===== config.mk =====
export PLATFORM = asap7
export DESIGN_NAME = fifo_reader
export DESIGN_NICKNAME = d
export VERILOG_FILES = /design/src/rtl/fifo_reader_pkg.sv /design/src/rtl/fifo_reader_output_stage.sv /design/src/rtl/fifo_reader.sv
export SDC_FILE = /design/constraint.sdc
export NUM_CORES = 1
export LEC_CHECK = 0
export BUFFER_PORTS_ARGS = -buffer_cell BUFx2_ASAP7_75t_R
export CORE_MARGIN = 2
export CORE_UTILIZATION = 45
export CORNER = TC
export CTS_CLUSTER_SIZE = 40
export DETAILED_ROUTE_END_ITERATION = 8
export HOLD_SLACK_MARGIN = 6.0
export PLACE_DENSITY = 0.7
export SLEW_MARGIN = 30
export SYNTH_ARGS = -nofsm -noshare
export SYNTH_HDL_FRONTEND = slang
export SYNTH_SLANG_ARGS = --single-unit

===== constraint.sdc =====
# times in ps, capacitances in fF
create_clock -name clock -period 320 [get_ports clock]
set_clock_uncertainty 10 [all_clocks]
set_input_delay 0 -clock clock [delete_from_list [all_inputs] [get_ports clock]]
set_output_delay 0 -clock clock [all_outputs]
set_load 1 [all_outputs]

===== src/rtl/fifo_reader_pkg.sv =====
// fifo_reader_pkg: state encoding shared by the FIFO read-side drainer.
// Used by fifo_reader (FSM) and fifo_reader_output_stage.
package fifo_reader_pkg;

  localparam int STATE_WIDTH = 2;

  typedef enum logic [STATE_WIDTH-1:0] {
    IDLE,
    TRANSFER,
    FLUSH,
    COMPLETE
  } state_e;

endpackage


===== src/rtl/fifo_reader_output_stage.sv =====
// fifo_reader_output_stage: valid/ready register carrying {last, data}.
// FIFO_READER_SKID_EN selects a 2-entry skid buffer with registered space.
module fifo_reader_output_stage
  import fifo_reader_pkg::*;
#(
  parameter int W = 9
) (
  input  logic         clock,
  input  logic         reset,
  input  logic         push_i,
  input  logic [W-1:0] push_data_i,
  output logic         space_o,
  output logic         drained_o,
  output logic         valid_o,
  input  logic         ready_i,
  output logic [W-1:0] data_o
);

`ifdef FIFO_READER_SKID_EN
  logic [W-1:0] head_q, head_d;
  logic [W-1:0] tail_q, tail_d;
  logic [1:0]   cnt_q, cnt_d;
  logic         full_q, full_d;
  logic         take;

  always_comb begin
    take   = (cnt_q != 2'd0) && ready_i;
    head_d = head_q;
    tail_d = tail_q;
    cnt_d  = cnt_q;
    case ({push_i, take})
      2'b10: begin
        if (cnt_q == 2'd0) head_d = push_data_i;
        else tail_d = push_data_i;
        cnt_d = cnt_q + 2'd1;
      end
      2'b01: begin
        head_d = tail_q;
        cnt_d  = cnt_q - 2'd1;
      end
      2'b11: begin
        if (cnt_q == 2'd1) begin
          head_d = push_data_i;
        end else begin
          head_d = tail_q;
          tail_d = push_data_i;
        end
      end
      default: ;
    endcase
    full_d = (cnt_d == 2'd2);
  end

  always_ff @(posedge clock) begin
    if (reset) begin
      head_q <= '0;
      tail_q <= '0;
      cnt_q  <= 2'd0;
      full_q <= 1'b0;
    end else begin
      head_q <= head_d;
      tail_q <= tail_d;
      cnt_q  <= cnt_d;
      full_q <= full_d;
    end
  end

  // Space comes only from a flop: no path from ready_i to the FIFO pop.
  assign space_o   = !full_q;
  assign valid_o   = (cnt_q != 2'd0);
  assign data_o    = head_q;
  assign drained_o = !push_i &&
    ((cnt_q == 2'd0) || ((cnt_q == 2'd1) && ready_i));
`else
  logic         valid_q, valid_d;
  logic [W-1:0] data_q, data_d;

  always_comb begin
    valid_d = valid_q;
    data_d  = data_q;
    if (push_i) begin
      valid_d = 1'b1;
      data_d  = push_data_i;
    end else if (ready_i) begin
      valid_d = 1'b0;
    end
  end

  always_ff @(posedge clock) begin
    if (reset) begin
      valid_q <= 1'b0;
      data_q  <= '0;
    end else begin
      valid_q <= valid_d;
      data_q  <= data_d;
    end
  end

  assign space_o   = !valid_q || ready_i;
  assign valid_o   = valid_q;
  assign data_o    = data_q;
  assign drained_o = !push_i && (!valid_q || ready_i);
`endif

endmodule


===== src/rtl/fifo_reader.sv =====
// fifo_reader: drains a commanded word count from a FIFO onto a stream.
// FIFO_READER_SKID_EN swaps the output register for a skid buffer.
module fifo_reader
  import fifo_reader_pkg::*;
#(
  parameter int WIDTH        = 8,
  parameter int LENGTH_WIDTH = 8
) (
  input  logic                    clock,
  input  logic                    reset,
  input  logic                    fifo_empty,
  output logic                    fifo_read_enable,
  input  logic [WIDTH-1:0]        fifo_read_data,
  input  logic                    start,
  input  logic [LENGTH_WIDTH-1:0] length,
  output logic                    busy,
  output logic                    done,
  output logic                    out_valid,
  input  logic                    out_ready,
  output logic [WIDTH-1:0]        out_data,
  output logic                    out_last
);

  state_e                  state_q, state_d;
  logic [LENGTH_WIDTH-1:0] rem_q, rem_d;
  logic                    space;
  logic                    drained;
  logic                    pop;
  logic                    last;
  logic [WIDTH:0]          stage_data;

  assign last = (rem_q == LENGTH_WIDTH'(1));
  assign pop  = (state_q == TRANSFER) && !fifo_empty &&
                (rem_q != '0) && space;

  assign fifo_read_enable = pop;
  assign busy             = (state_q != IDLE);
  assign done             = (state_q == COMPLETE);
  assign out_last         = stage_data[WIDTH];
  assign out_data         = stage_data[WIDTH-1:0];

  always_comb begin
    state_d = state_q;
    rem_d   = rem_q;
    if (pop) rem_d = rem_q - LENGTH_WIDTH'(1);
    case (state_q)
      IDLE: begin
        if (start) begin
          rem_d = length;
          // Empty command passes through FLUSH so done lands two cycles out.
          state_d = (length != '0) ? TRANSFER : FLUSH;
        end
      end
      TRANSFER: if (pop && last) state_d = FLUSH;
      FLUSH:    if (drained) state_d = COMPLETE;
      COMPLETE: state_d = IDLE;
      default:  state_d = IDLE;
    endcase
  end

  always_ff @(posedge clock) begin
    if (reset) begin
      state_q <= IDLE;
      rem_q   <= '0;
    end else begin
      state_q <= state_d;
      rem_q   <= rem_d;
    end
  end

  fifo_reader_output_stage #(
    .W (WIDTH + 1)
  ) u_out (
    .clock       (clock),
    .reset       (reset),
    .push_i      (pop),
    .push_data_i ({last, fifo_read_data}),
    .space_o     (space),
    .drained_o   (drained),
    .valid_o     (out_valid),
    .ready_i     (out_ready),
    .data_o      (stage_data)
  );

endmodule


# After elaboration in Yosys (flattened, before gate mapping)
# Index checks and enable logic that the tools add are counted.
# totals
mem_count	0
ff_bits	20
latchBits	0
out_inout_bits	13
input_bits	21
wordCells	37
ram_bits	0
mem_bits_ro	0
# classes
multipliers	0
eq_ne	7
reduce_logical	15
addsub	1
magnitude_cmp	0
bitwise	0
shifts	0
muxes	10
div_mod_pow	0
# ops
cell	count
8-bit two-way mux	3
8-bit nonzero test	2
8-bit by 1-bit == test with 1-bit output (second input constant)	1
2-bit two-way mux	4
2-bit case mux with 4 select lines	1
8-bit by 1-bit subtractor with 8-bit output (second input constant)	1
1-bit logical AND	5
2-bit == test (second input constant)	2
2-bit inequality test (second input constant)	2
2-bit nonzero test	2
1-bit zero test	3
3-bit AND reduction	1
2-bit by 1-bit == test with 1-bit output (second input constant)	1
2-bit zero test	1
1-bit two-way mux	2
2-bit by 1-bit inequality test with 1-bit output (second input constant)	1
1-bit logical OR	1

# Longest topological paths before layout
# Gate-level depths: netlist of run 1.
# logic_depth
word_depth	8
mapped_depth	6
ltp_nobuf	4

# Cells and area by module
# A second synthesis of run 1 with hierarchy kept.
# hier_totals
hier_cells	143
hier_area_um2	17.627
# modules_own_cells
mod	cells_per_inst	instances	seq_area_each_um2	area_per_inst_um2
fifo_reader	89	1	2.916	11.125
fifo_reader_output_stage	54	1	2.916	6.503

# Least setup slack after synthesis of run 1
# Ideal clock, no wire load.
# synth_path
kind	reg-to-reg
from	register rem_q[4]
to	register rem_q[5]
required_ps	290.0
setup_ps	20.0
synth_period_minus_slack_ps	247.5
t_arrival_ps	217.5
slack_ps	72.5
path_buffers	1
path_stages_with_launch	6
cell_sequence	DFFHQNx1 -> AND4x2 -> AND2x4 -> BUFx6f -> OA31x2 -> OA31x2
# synth_between
elab_chain_len	6
word_cells_on_any_way	7
classes_between	add/sub (1); mux (3); reduce/logical (3)
# synth_rtl
element	line_no	source
from (decl)	fifo_reader.sv:25	logic [LENGTH_WIDTH-1:0] rem_q, rem_d;
from (signal assigned)	fifo_reader.sv:67	rem_q <= rem_d;
branches (longest 3 deep; another with 8-bit by 1-bit subtractor with 8-bit output)	-	
8-bit two-way mux *	fifo_reader.sv:45	if (pop) rem_d = rem_q - LENGTH_WIDTH'(1);
8-bit two-way mux	fifo_reader.sv:48	if (start) begin
8-bit two-way mux *	fifo_reader.sv:46	case (state_q)
# Mark *: on every way between the ends.
# A chain may end at the register's enable or synchronous reset.

# Worst setup path in the final report of run 1
# layout_path
from	register state_q[1]
to	output port fifo_read_enable
# layout_between
elab_chain_len	4
# layout_rtl
element	line_no	source
from (decl)	fifo_reader.sv:24	state_e state_q, state_d;
from (signal assigned)	fifo_reader.sv:66	state_q <= state_d;
2-bit by 1-bit == test with 1-bit output	fifo_reader.sv:33	assign pop = (state_q == TRANSFER) && !fifo_empty &&
1-bit logical AND (2 in a row)	fifo_reader.sv:33	
1-bit logical AND	fifo_reader.sv:34	(rem_q != '0) && space;
to (decl)	fifo_reader.sv:12	output logic fifo_read_enable,
# No other way between the ends.

==> impl_metrics.ini, run 1 <==
[clock_tree]
cts_setup_buffers = 0
cts-buffers-inserted = 3
clkSlewWorstSetupHoldPaths_ps = 41
clk_latency_ps = 50
cts_repair_resize_count = 0
postCtsHoldBufs = 47
cts_tree = done
numClockSinks = 20
clock_path_buffers = 2
clock-root-buffer = BUFx2
htree_levels = 1

[finish]
utilization_pct = 65.2
area_delta_synth_final_pct = 37.5
antenna_cells = 0
drive_above_1_share_pct = 56.1
fin_nets = 234

[worst_hold_path]
hold_class = input pin to register
worstHoldEndpoint = rem_q[7]
min_from = length[7]
hold_depth = 5

[sta]
post-route-period-util_pct = 92.2
tightest_slew_ps = 106
hold_violations = 0
fmax_mhz = 3390
relSlewSlack_pct = 66.9
finalSetupViolations = 0
final.setup.tns_ps = 0
drv_slew = 0
rsz0062_at_grt = false
layout_min_cycle_time_ps = 295

[worst_setup_path]
crit_fanout = 11
crit_required_ps = 310
r2r_cells = 5
max_stage_delay_ps = 103
r2r_start = state_q[1]
timing.rr.end = rem_q[4]
startpoint = state_q[1]
crit_chain = AND4x2, AND2x2, BUFx2
rrSetupSlack_ps = 27
crit_arrival_ps = 285
cpMaxStageDelayCell = DFFHQNx1
cp-start-kind = register
critPathKind = register to output pin
worstSetupEndpointType = output pin

[pwr]
internal-power_uw = 143
total_power_uw = 221
p_leak_nw = 20.2
p_switching_uw = 77.7
combPwrFrac_pct = 39.8
switching_share_pct = 35.2
p_seq_share_pct = 44.1
ir_worst_vdd_uv = 2670
power.density_nw_per_um2 = 9260
pwr-share-clk_pct = 16.1

[route]
route.vias.total = 1569
post-route-drc-count = 0
first_pass_iters = 2
viasPerCell = 6.13
ant_nets = 0
postRouteWirelength_um = 426
wire_per_inst_um = 1.66
drt_iter0_markers = 43

[global_route]
gr-total-overflow = 0
grt_pass1_vias = 1509
grt_pass1_wl_um = 697
grt_max_degree = 19
grt_usage_pct = 5.22

[logic_synthesis]
synth_nets = 156
yosys.cell_types.count = 33
synth_area_per_cell_um2 = 0.129
ys_warn_count = 1
synthCells = 135
yosys.area.top_type_share_pct = 33.6
syn-cell-area_um2 = 17.4
synth-seq-area-share_pct = 33.6
synth_seq_cells = 20
synth_top_area_cell = DFFHQNx1
synth_area_leaders = DFFHQNx1 34%, OA211x2 7.4%, OR3x1 7.1%, OA31x2 6.3%, INVx1 5.3%

[floorplan]
die_height_um = 10.2
start_util_pct = 47.4
pin_count = 34
fp.coreArea_um2 = 36.6
row_count = 22
dieWidth_um = 10.2
dieArea_um2 = 104

[place]
portBuffers = 33
gp_congestion = 0.484
hpwlAfterDp_um = 303

[status]
outcome = complete, no violations

[run]
max_cap_violations = 0
==> routing by layer <==
metal	wire length, um	share of wire [%]	track usage [%]	vias up
M2	145	34	10.6	812
M4	33	7.7	2.03	29
M7	0	0	0	-
M5	26	6.1	2.00	0
M3	221	52	10.7	93
M6	0	0	0	0
M1	-	-	-	635
==> worst max-delay path by stage <==
stage	to	slack (ps)
final	fifo_read_enable	25
after global routing	fifo_read_enable	14
after CTS	fifo_read_enable	28
after detailed placement	u_out.data_o[6]	44
after global placement	u_out.data_o[4]	51
after floorplan	rem_q[5]	72
==> synthesized netlist by cell type, drive strengths merged <==
master and number:
DFFHQN 20, AO21 2, AOI211 2, OAI22 1, OR2 1, AND5 2
NOR2 6, NAND3 2, OR4 3, OA21 5, NOR3 1, AND2 6
OR5 2, OR3 14, OA31 5, AO221 1, OAI21 1, NAND2 5
OA211 11, BUF 8, AO32 2, AOI221 1, AND4 4, AND3 7
INV 23
==> cells by family after synthesis <==
| kind of cell | count (synthesis) | synth area share, % |
|---|---|---|
| simple gates | 53 | 29.9 |
| compound gates | 31 | 24.5 |
| buf+inv | 31 | 11.9 |
| flops | 20 | 33.6 |
==> placed cells by master, fill, tap and decap left out, types with 3 or more instances in the layout <==
cell type / count
INVx1: 21
AND3x1: 7
NOR2x1: 6
DFFHQNx1: 20
OR3x1: 14
AND2x2: 5
BUFx2: 83
OA31x2: 5
OA21x2: 5
NAND2x1: 5
OA211x2: 11
OR4x1: 3
==> layout make-up <==
type,instances,area (um2)
Clock buffer,3,0.219
Clock inverter,1,0.0729
Fill cell,200,12.7
Inverter,23,1.08
Multi-Input combinational cell,84,9.45
Sequential cell,20,5.83
Tap cell,44,1.28
Timing Repair Buffer,81,5.92
==> through the flow <==
stage	hold slack, ps	area [um2]	cells	setup slack (ps)
floorplan	-14.3	17.4	135	72.5
global placement	12.4	20.1	205	51.0
detailed placement	15.6	20.1	205	44.4
CTS	7.96	23.9	256	28.0
global route	8.84	23.9	256	14.2
finish	9.33	23.9	256	25.0
==> state kept, by name, summed over array words and instances (netlist names) <==
name	cells
state_q	2
rem_q	8
u_out.valid_o	1
u_out.data_o	9
==> power by group through the flow <==
stage	combinational (mW)	sequential (mW)	clock [mW]
final	0.0879	0.0975	0.0357
after global routing	0.0917	0.0982	0.0381
after CTS	0.0873	0.0973	0.0360
after detailed placement	0.0756	0.101	0
after global placement	0.0745	0.100	0
after floorplan	0.0716	0.0967	0
==> critical path: cells and delay by family, from the launching register on <==
kind	cells	cell delay, ps
simple gates	2	102
buf+inv	1	28
flops	1	103
No activity file was read; power rests on OpenSTA's default activity.
==> run 2, diff against run 1 <==
CELL_PAD_IN_SITES_DETAIL_PLACEMENT = 0   (was unset)
CELL_PAD_IN_SITES_GLOBAL_PLACEMENT = 1   (was unset)
CORE_UTILIZATION = 41   (was 45)
PLACE_DENSITY = 0.8   (was 0.7)
==> impl_metrics.ini, run 2 (synthesis results as in run 1) <==
[clock_tree]
cts_tree = done
clock_path_buffers = 2
clk_latency_ps = 48
clkSlewWorstSetupHoldPaths_ps = 37
clock-root-buffer = BUFx2
htree_levels = 1
cts-buffers-inserted = 3
cts_setup_buffers = 0
numClockSinks = 20

[global_route]
grt_max_degree = 20
gr-usage-m3_pct = 9.58
top_usage_layer = M2
grt_pass1_vias = 1471
grt_pass1_wl_um = 685
grt.m4_usage_pct = 1.75
m2_usage_pct = 9.77
grt_usage_pct = 4.70
gr-total-overflow = 0

[pwr]
ir_worst_vdd_uv = 2660
combPwrFrac_pct = 38.9
power.density_nw_per_um2 = 9420
internal-power_uw = 147
switching_share_pct = 34.2
p_leak_nw = 20.0
p_seq_share_pct = 43.5
pwr-share-clk_pct = 17.6
p_switching_uw = 76.5

[worst_hold_path]
hold_class = input pin to register
worstHoldEndpoint = u_out.data_o[5]
hold_depth = 4
min_from = fifo_read_data[5]

[route]
drt_iter0_markers = 57
ant_nets = 0
viasPerCell = 6.11
route.vias.total = 1558
postRouteWirelength_um = 425
wire_per_inst_um = 1.67
first_pass_iters = 2
post-route-drc-count = 0

[sta]
rsz0062_at_grt = false
fmax_mhz = 3400
tightest_slew_ps = 121
final.setup.tns_ps = 0
timing.final.ws_setup_ps = 26.1
hold_violations = 0
layout_min_cycle_time_ps = 294
finalSetupViolations = 0
relSlewSlack_pct = 62.1
drv_slew = 0
hold_slack_ps = 6.78
post-route-period-util_pct = 91.9

[finish]
final_cell_mix = 81 x BUFx2, 21 x INVx1, 20 x DFFHQNx1, 14 x OR3x1, 11 x OA211x2
antenna_cells = 0
drive_above_1_share_pct = 55.5
largest_register_ffs = 9
layout_commonest_cell = BUFx2
fin_nets = 231
area_delta_synth_final_pct = 36.7

[worst_setup_path]
r2r_start = state_q[1]
worstSetupEndpointType = register
crit_fanout = 13
crit_buf_inv = 2
crit_chain = INVx5, OR4x1, OR3x1, AO221x1, BUFx2
crit_arrival_ps = 333
cp.depth = 5
max_stage_delay_ps = 101
timing.rr.end = rem_q[4]
crit_required_ps = 360
cpLargestDelayFamily = simple AND/OR/NAND/NOR gates
r2r_cells = 5
cpMaxStageDelayCell = DFFHQNx1
cp-start-kind = register
rrSetupSlack_ps = 26
critPathKind = register to register

[run]
max_cap_violations = 0

[status]
outcome = complete, no violations

[place]
gp_congestion = 0.496
hpwlAfterDp_um = 307
portBuffers = 33
place_ws_ps = 47.1

[floorplan]
die_height_um = 10.5
dieWidth_um = 10.5
start_util_pct = 43.5
dieArea_um2 = 110
fp.coreArea_um2 = 39.9
pin_count = 34
row_count = 23
run 2: layout make-up:
type / instances / area (um2)
fillers: 219 / 16.2
multi-input cells: 84 / 9.45
flip-flops and latches: 20 / 5.83
repair buffers: 78 / 5.69
well taps: 46 / 1.34
inverters: 23 / 1.08
clock buffers: 4 / 0.335
run 2: tightest hold or removal path, delay by kind of cell:
family                 cells  cell delay, ps
buffers and inverters      2              29
AO/OA/AOI/OAI              1              22
AND/OR/NAND/NOR            1              13
run 2: timing repair:
| item | 4_1_cts | 5_1_grt |
|---|---|---|
| hold buffers | 44 | 1 |
| gates resized for setup | 0 | 0 |
| hold endpoints to repair | 19 | 1 |
run 2: per-layer routing:
| metal | vias up | wire length [um] |
|---|---|---|
| M1 | 629 | - |
| M2 | 827 | 171 |
| M3 | 85 | 200 |
| M4 | 17 | 36 |
| M5 | 0 | 17 |
| M6 | 0 | 0 |
| M7 | - | 0 |
run 2: power groups by stage:
| stage | registers (mW) | logic (mW) | clock network [mW] |
|---|---|---|---|
| floorplan | 0.0967 | 0.0716 | 0 |
| global placement | 0.100 | 0.0750 | 0 |
| detailed placement | 0.101 | 0.0756 | 0 |
| CTS | 0.0973 | 0.0866 | 0.0393 |
| global route | 0.0979 | 0.0911 | 0.0416 |
| finish | 0.0973 | 0.0869 | 0.0392 |
run 2: through the flow:
stage | util, % | cell area (um2) | instances | power (mW)
3_3_place_gp | 50.4 | 20.1 | 206 | 0.175
2_1_floorplan | - | 17.4 | 135 | 0.168
3_5_place_dp | 50.4 | 20.1 | 206 | 0.176
4_1_cts | 59.3 | 23.6 | 254 | 0.223
5_1_grt | 59.4 | 23.7 | 255 | 0.231
6_report | 59.4 | 23.7 | 255 | 0.223
run 2: how the worst max path moves through the flow:
stage / from / end / slack, ps
floorplan: rem_q[4] / rem_q[5] / 72
global placement: state_q[1] / u_out.data_o[6] / 50
detailed placement: state_q[1] / u_out.data_o[5] / 47
CTS: state_q[1] / rem_q[4] / 28
global route: state_q[1] / rem_q[4] / 20
finish: state_q[1] / rem_q[4] / 26
==> run 3, diff against run 2 <==
SETUP_SLACK_MARGIN = 40.0   (was unset)
==> impl_metrics.ini, run 3 (synthesis results as in run 1) <==
[status]
outcome = complete, no violations

[clock_tree]
numClockSinks = 20
clock-root-buffer = BUFx2
clk_latency_ps = 48
cts-buffers-inserted = 3
clock_path_buffers = 2
cts_tree = done
htree_levels = 1
clkSlewWorstSetupHoldPaths_ps = 37

[place]
gp_congestion = 0.496
portBuffers = 33
hpwlAfterDp_um = 307
placed_area_um2 = 20.1

[finish]
antenna_cells = 0
multiInputGateArea_um2 = 9.52
largest_register_ffs = 9
num-fill-cells = 221
fin_nets = 235
finalInstanceArea_um2 = 24.2
area_delta_synth_final_pct = 39.4
final-seq-area_um2 = 5.86
final_cell_mix = 80 x BUFx2, 21 x INVx1, 18 x DFFHQNx1, 14 x OR3x1, 11 x OA211x2
layout_commonest_cell = BUFx2
drive_above_1_share_pct = 57.7

[worst_setup_path]
max_stage_delay_ps = 93
timing.rr.end = rem_q[1]
cpLargestDelayFamily = flip-flops
crit_arrival_ps = 304
crit_buf_inv = 2
crit_fanout = 13
crit_chain = INVx5, OR4x1, OA31x2, OA31x2, BUFx2
rrSetupSlack_ps = 46
cpMaxStageDelayCell = DFFHQNx2
r2r_start = state_q[1]
r2r_cells = 5
cpMostUsedCell = OA31x2
worstSetupEndpointType = register
crit_required_ps = 350
critPathKind = register to register
cp-start-kind = register

[pwr]
internal-power_uw = 150
pwr-share-clk_pct = 17.2
switching_share_pct = 34.0
p_switching_uw = 77.4
combPwrFrac_pct = 41.1
ir_worst_vdd_uv = 2720
p_seq_share_pct = 41.7
p_leak_nw = 20.9
power.density_nw_per_um2 = 9420

[route]
first_pass_iters = 2
ant_nets = 0
wire_per_inst_um = 1.67
viasPerCell = 6.19
route.vias.total = 1603
postRouteWirelength_um = 432
post-route-drc-count = 0
drt_iter0_markers = 33

[sta]
hold_violations = 0
relSlewSlack_pct = 61.8
drv_slew = 0
rsz0062_at_grt = false
layout_min_cycle_time_ps = 274
final.setup.tns_ps = 0
fmax_mhz = 3650
post-route-period-util_pct = 85.6
finalSetupViolations = 0
tightest_slew_ps = 122

[floorplan]
die_height_um = 10.5
dieArea_um2 = 110
start_util_pct = 43.5
row_count = 23
pin_count = 34
fp.coreArea_um2 = 39.9
dieWidth_um = 10.5

[worst_hold_path]
hold_depth = 4
worstHoldEndpoint = u_out.data_o[5]
min_from = fifo_read_data[5]
hold_class = input pin to register

[global_route]
grt_usage_pct = 4.78
gr-total-overflow = 0
grt_pass1_wl_um = 697
grt_pass1_vias = 1482
grt_max_degree = 20

[run]
max_cap_violations = 0
[run 3: routing by layer]
layer  up-vias  routed length [um]  global-route usage, %
M5           0                  13                   1.46
M3          98                 207                   9.83
M4          16                  39                   1.79
M2         852                 171                   10.0
M1         637                   -                      -
M6           0                   0                      0
M7           -                   0                      0
[run 3: tightest hold or removal path, stage by stage]
cell     delay, ps
BUFx2           13
BUFx2           16
OR3x1           13
OA211x2         22
[run 3: worst max path at each step]
stage	from	slack [ps]	endpoint	cells past startpoint
2_1_floorplan	rem_q[4]	72	rem_q[5]	5
3_3_place_gp	state_q[1]	50	u_out.data_o[6]	4
3_5_place_dp	state_q[1]	47	u_out.data_o[5]	4
4_1_cts	rem_q[1]	45	fifo_read_enable	4
5_1_grt	state_q[1]	41	rem_q[1]	5
6_report	state_q[1]	46	rem_q[1]	5
[run 3: what timing repair did]
action	in CTS	in global routing
setup endpoints to repair	1	1
hold buffers	43	1
hold endpoints to repair	19	1
setup buffers	3	2
gates resized for setup	3	1
[run 3: layout make-up]
type	instances	area share (%)
inverters	23	4.46
well taps	46	5.55
clock buffers	4	1.39
multi-input cells	84	39.4
flip-flops and latches	20	24.2
repair buffers	82	25.0
[run 3: per-stage QoR]
step / power (mW) / instances / hold slack, ps / util [%] / setup WS, ps
6_report: 0.228 / 259 / 6.80 / 60.6 / 46.2
5_1_grt: 0.235 / 259 / 6.52 / 60.6 / 41.3
4_1_cts: 0.226 / 256 / 6.30 / 59.8 / 45.5
3_5_place_dp: 0.176 / 206 / 12.2 / 50.4 / 47.1
3_3_place_gp: 0.175 / 206 / 12.5 / 50.4 / 49.9
2_1_floorplan: 0.168 / 135 / -14.3 / - / 72.5
[run 3: power by group through the flow]
stage          clock (mW)  sequential, mW  combinational [mW]
6_report           0.0392          0.0950              0.0935
5_1_grt            0.0416          0.0955              0.0981
4_1_cts            0.0393          0.0957              0.0905
3_5_place_dp            0           0.101              0.0756
3_3_place_gp            0           0.100              0.0750
2_1_floorplan           0          0.0967              0.0716
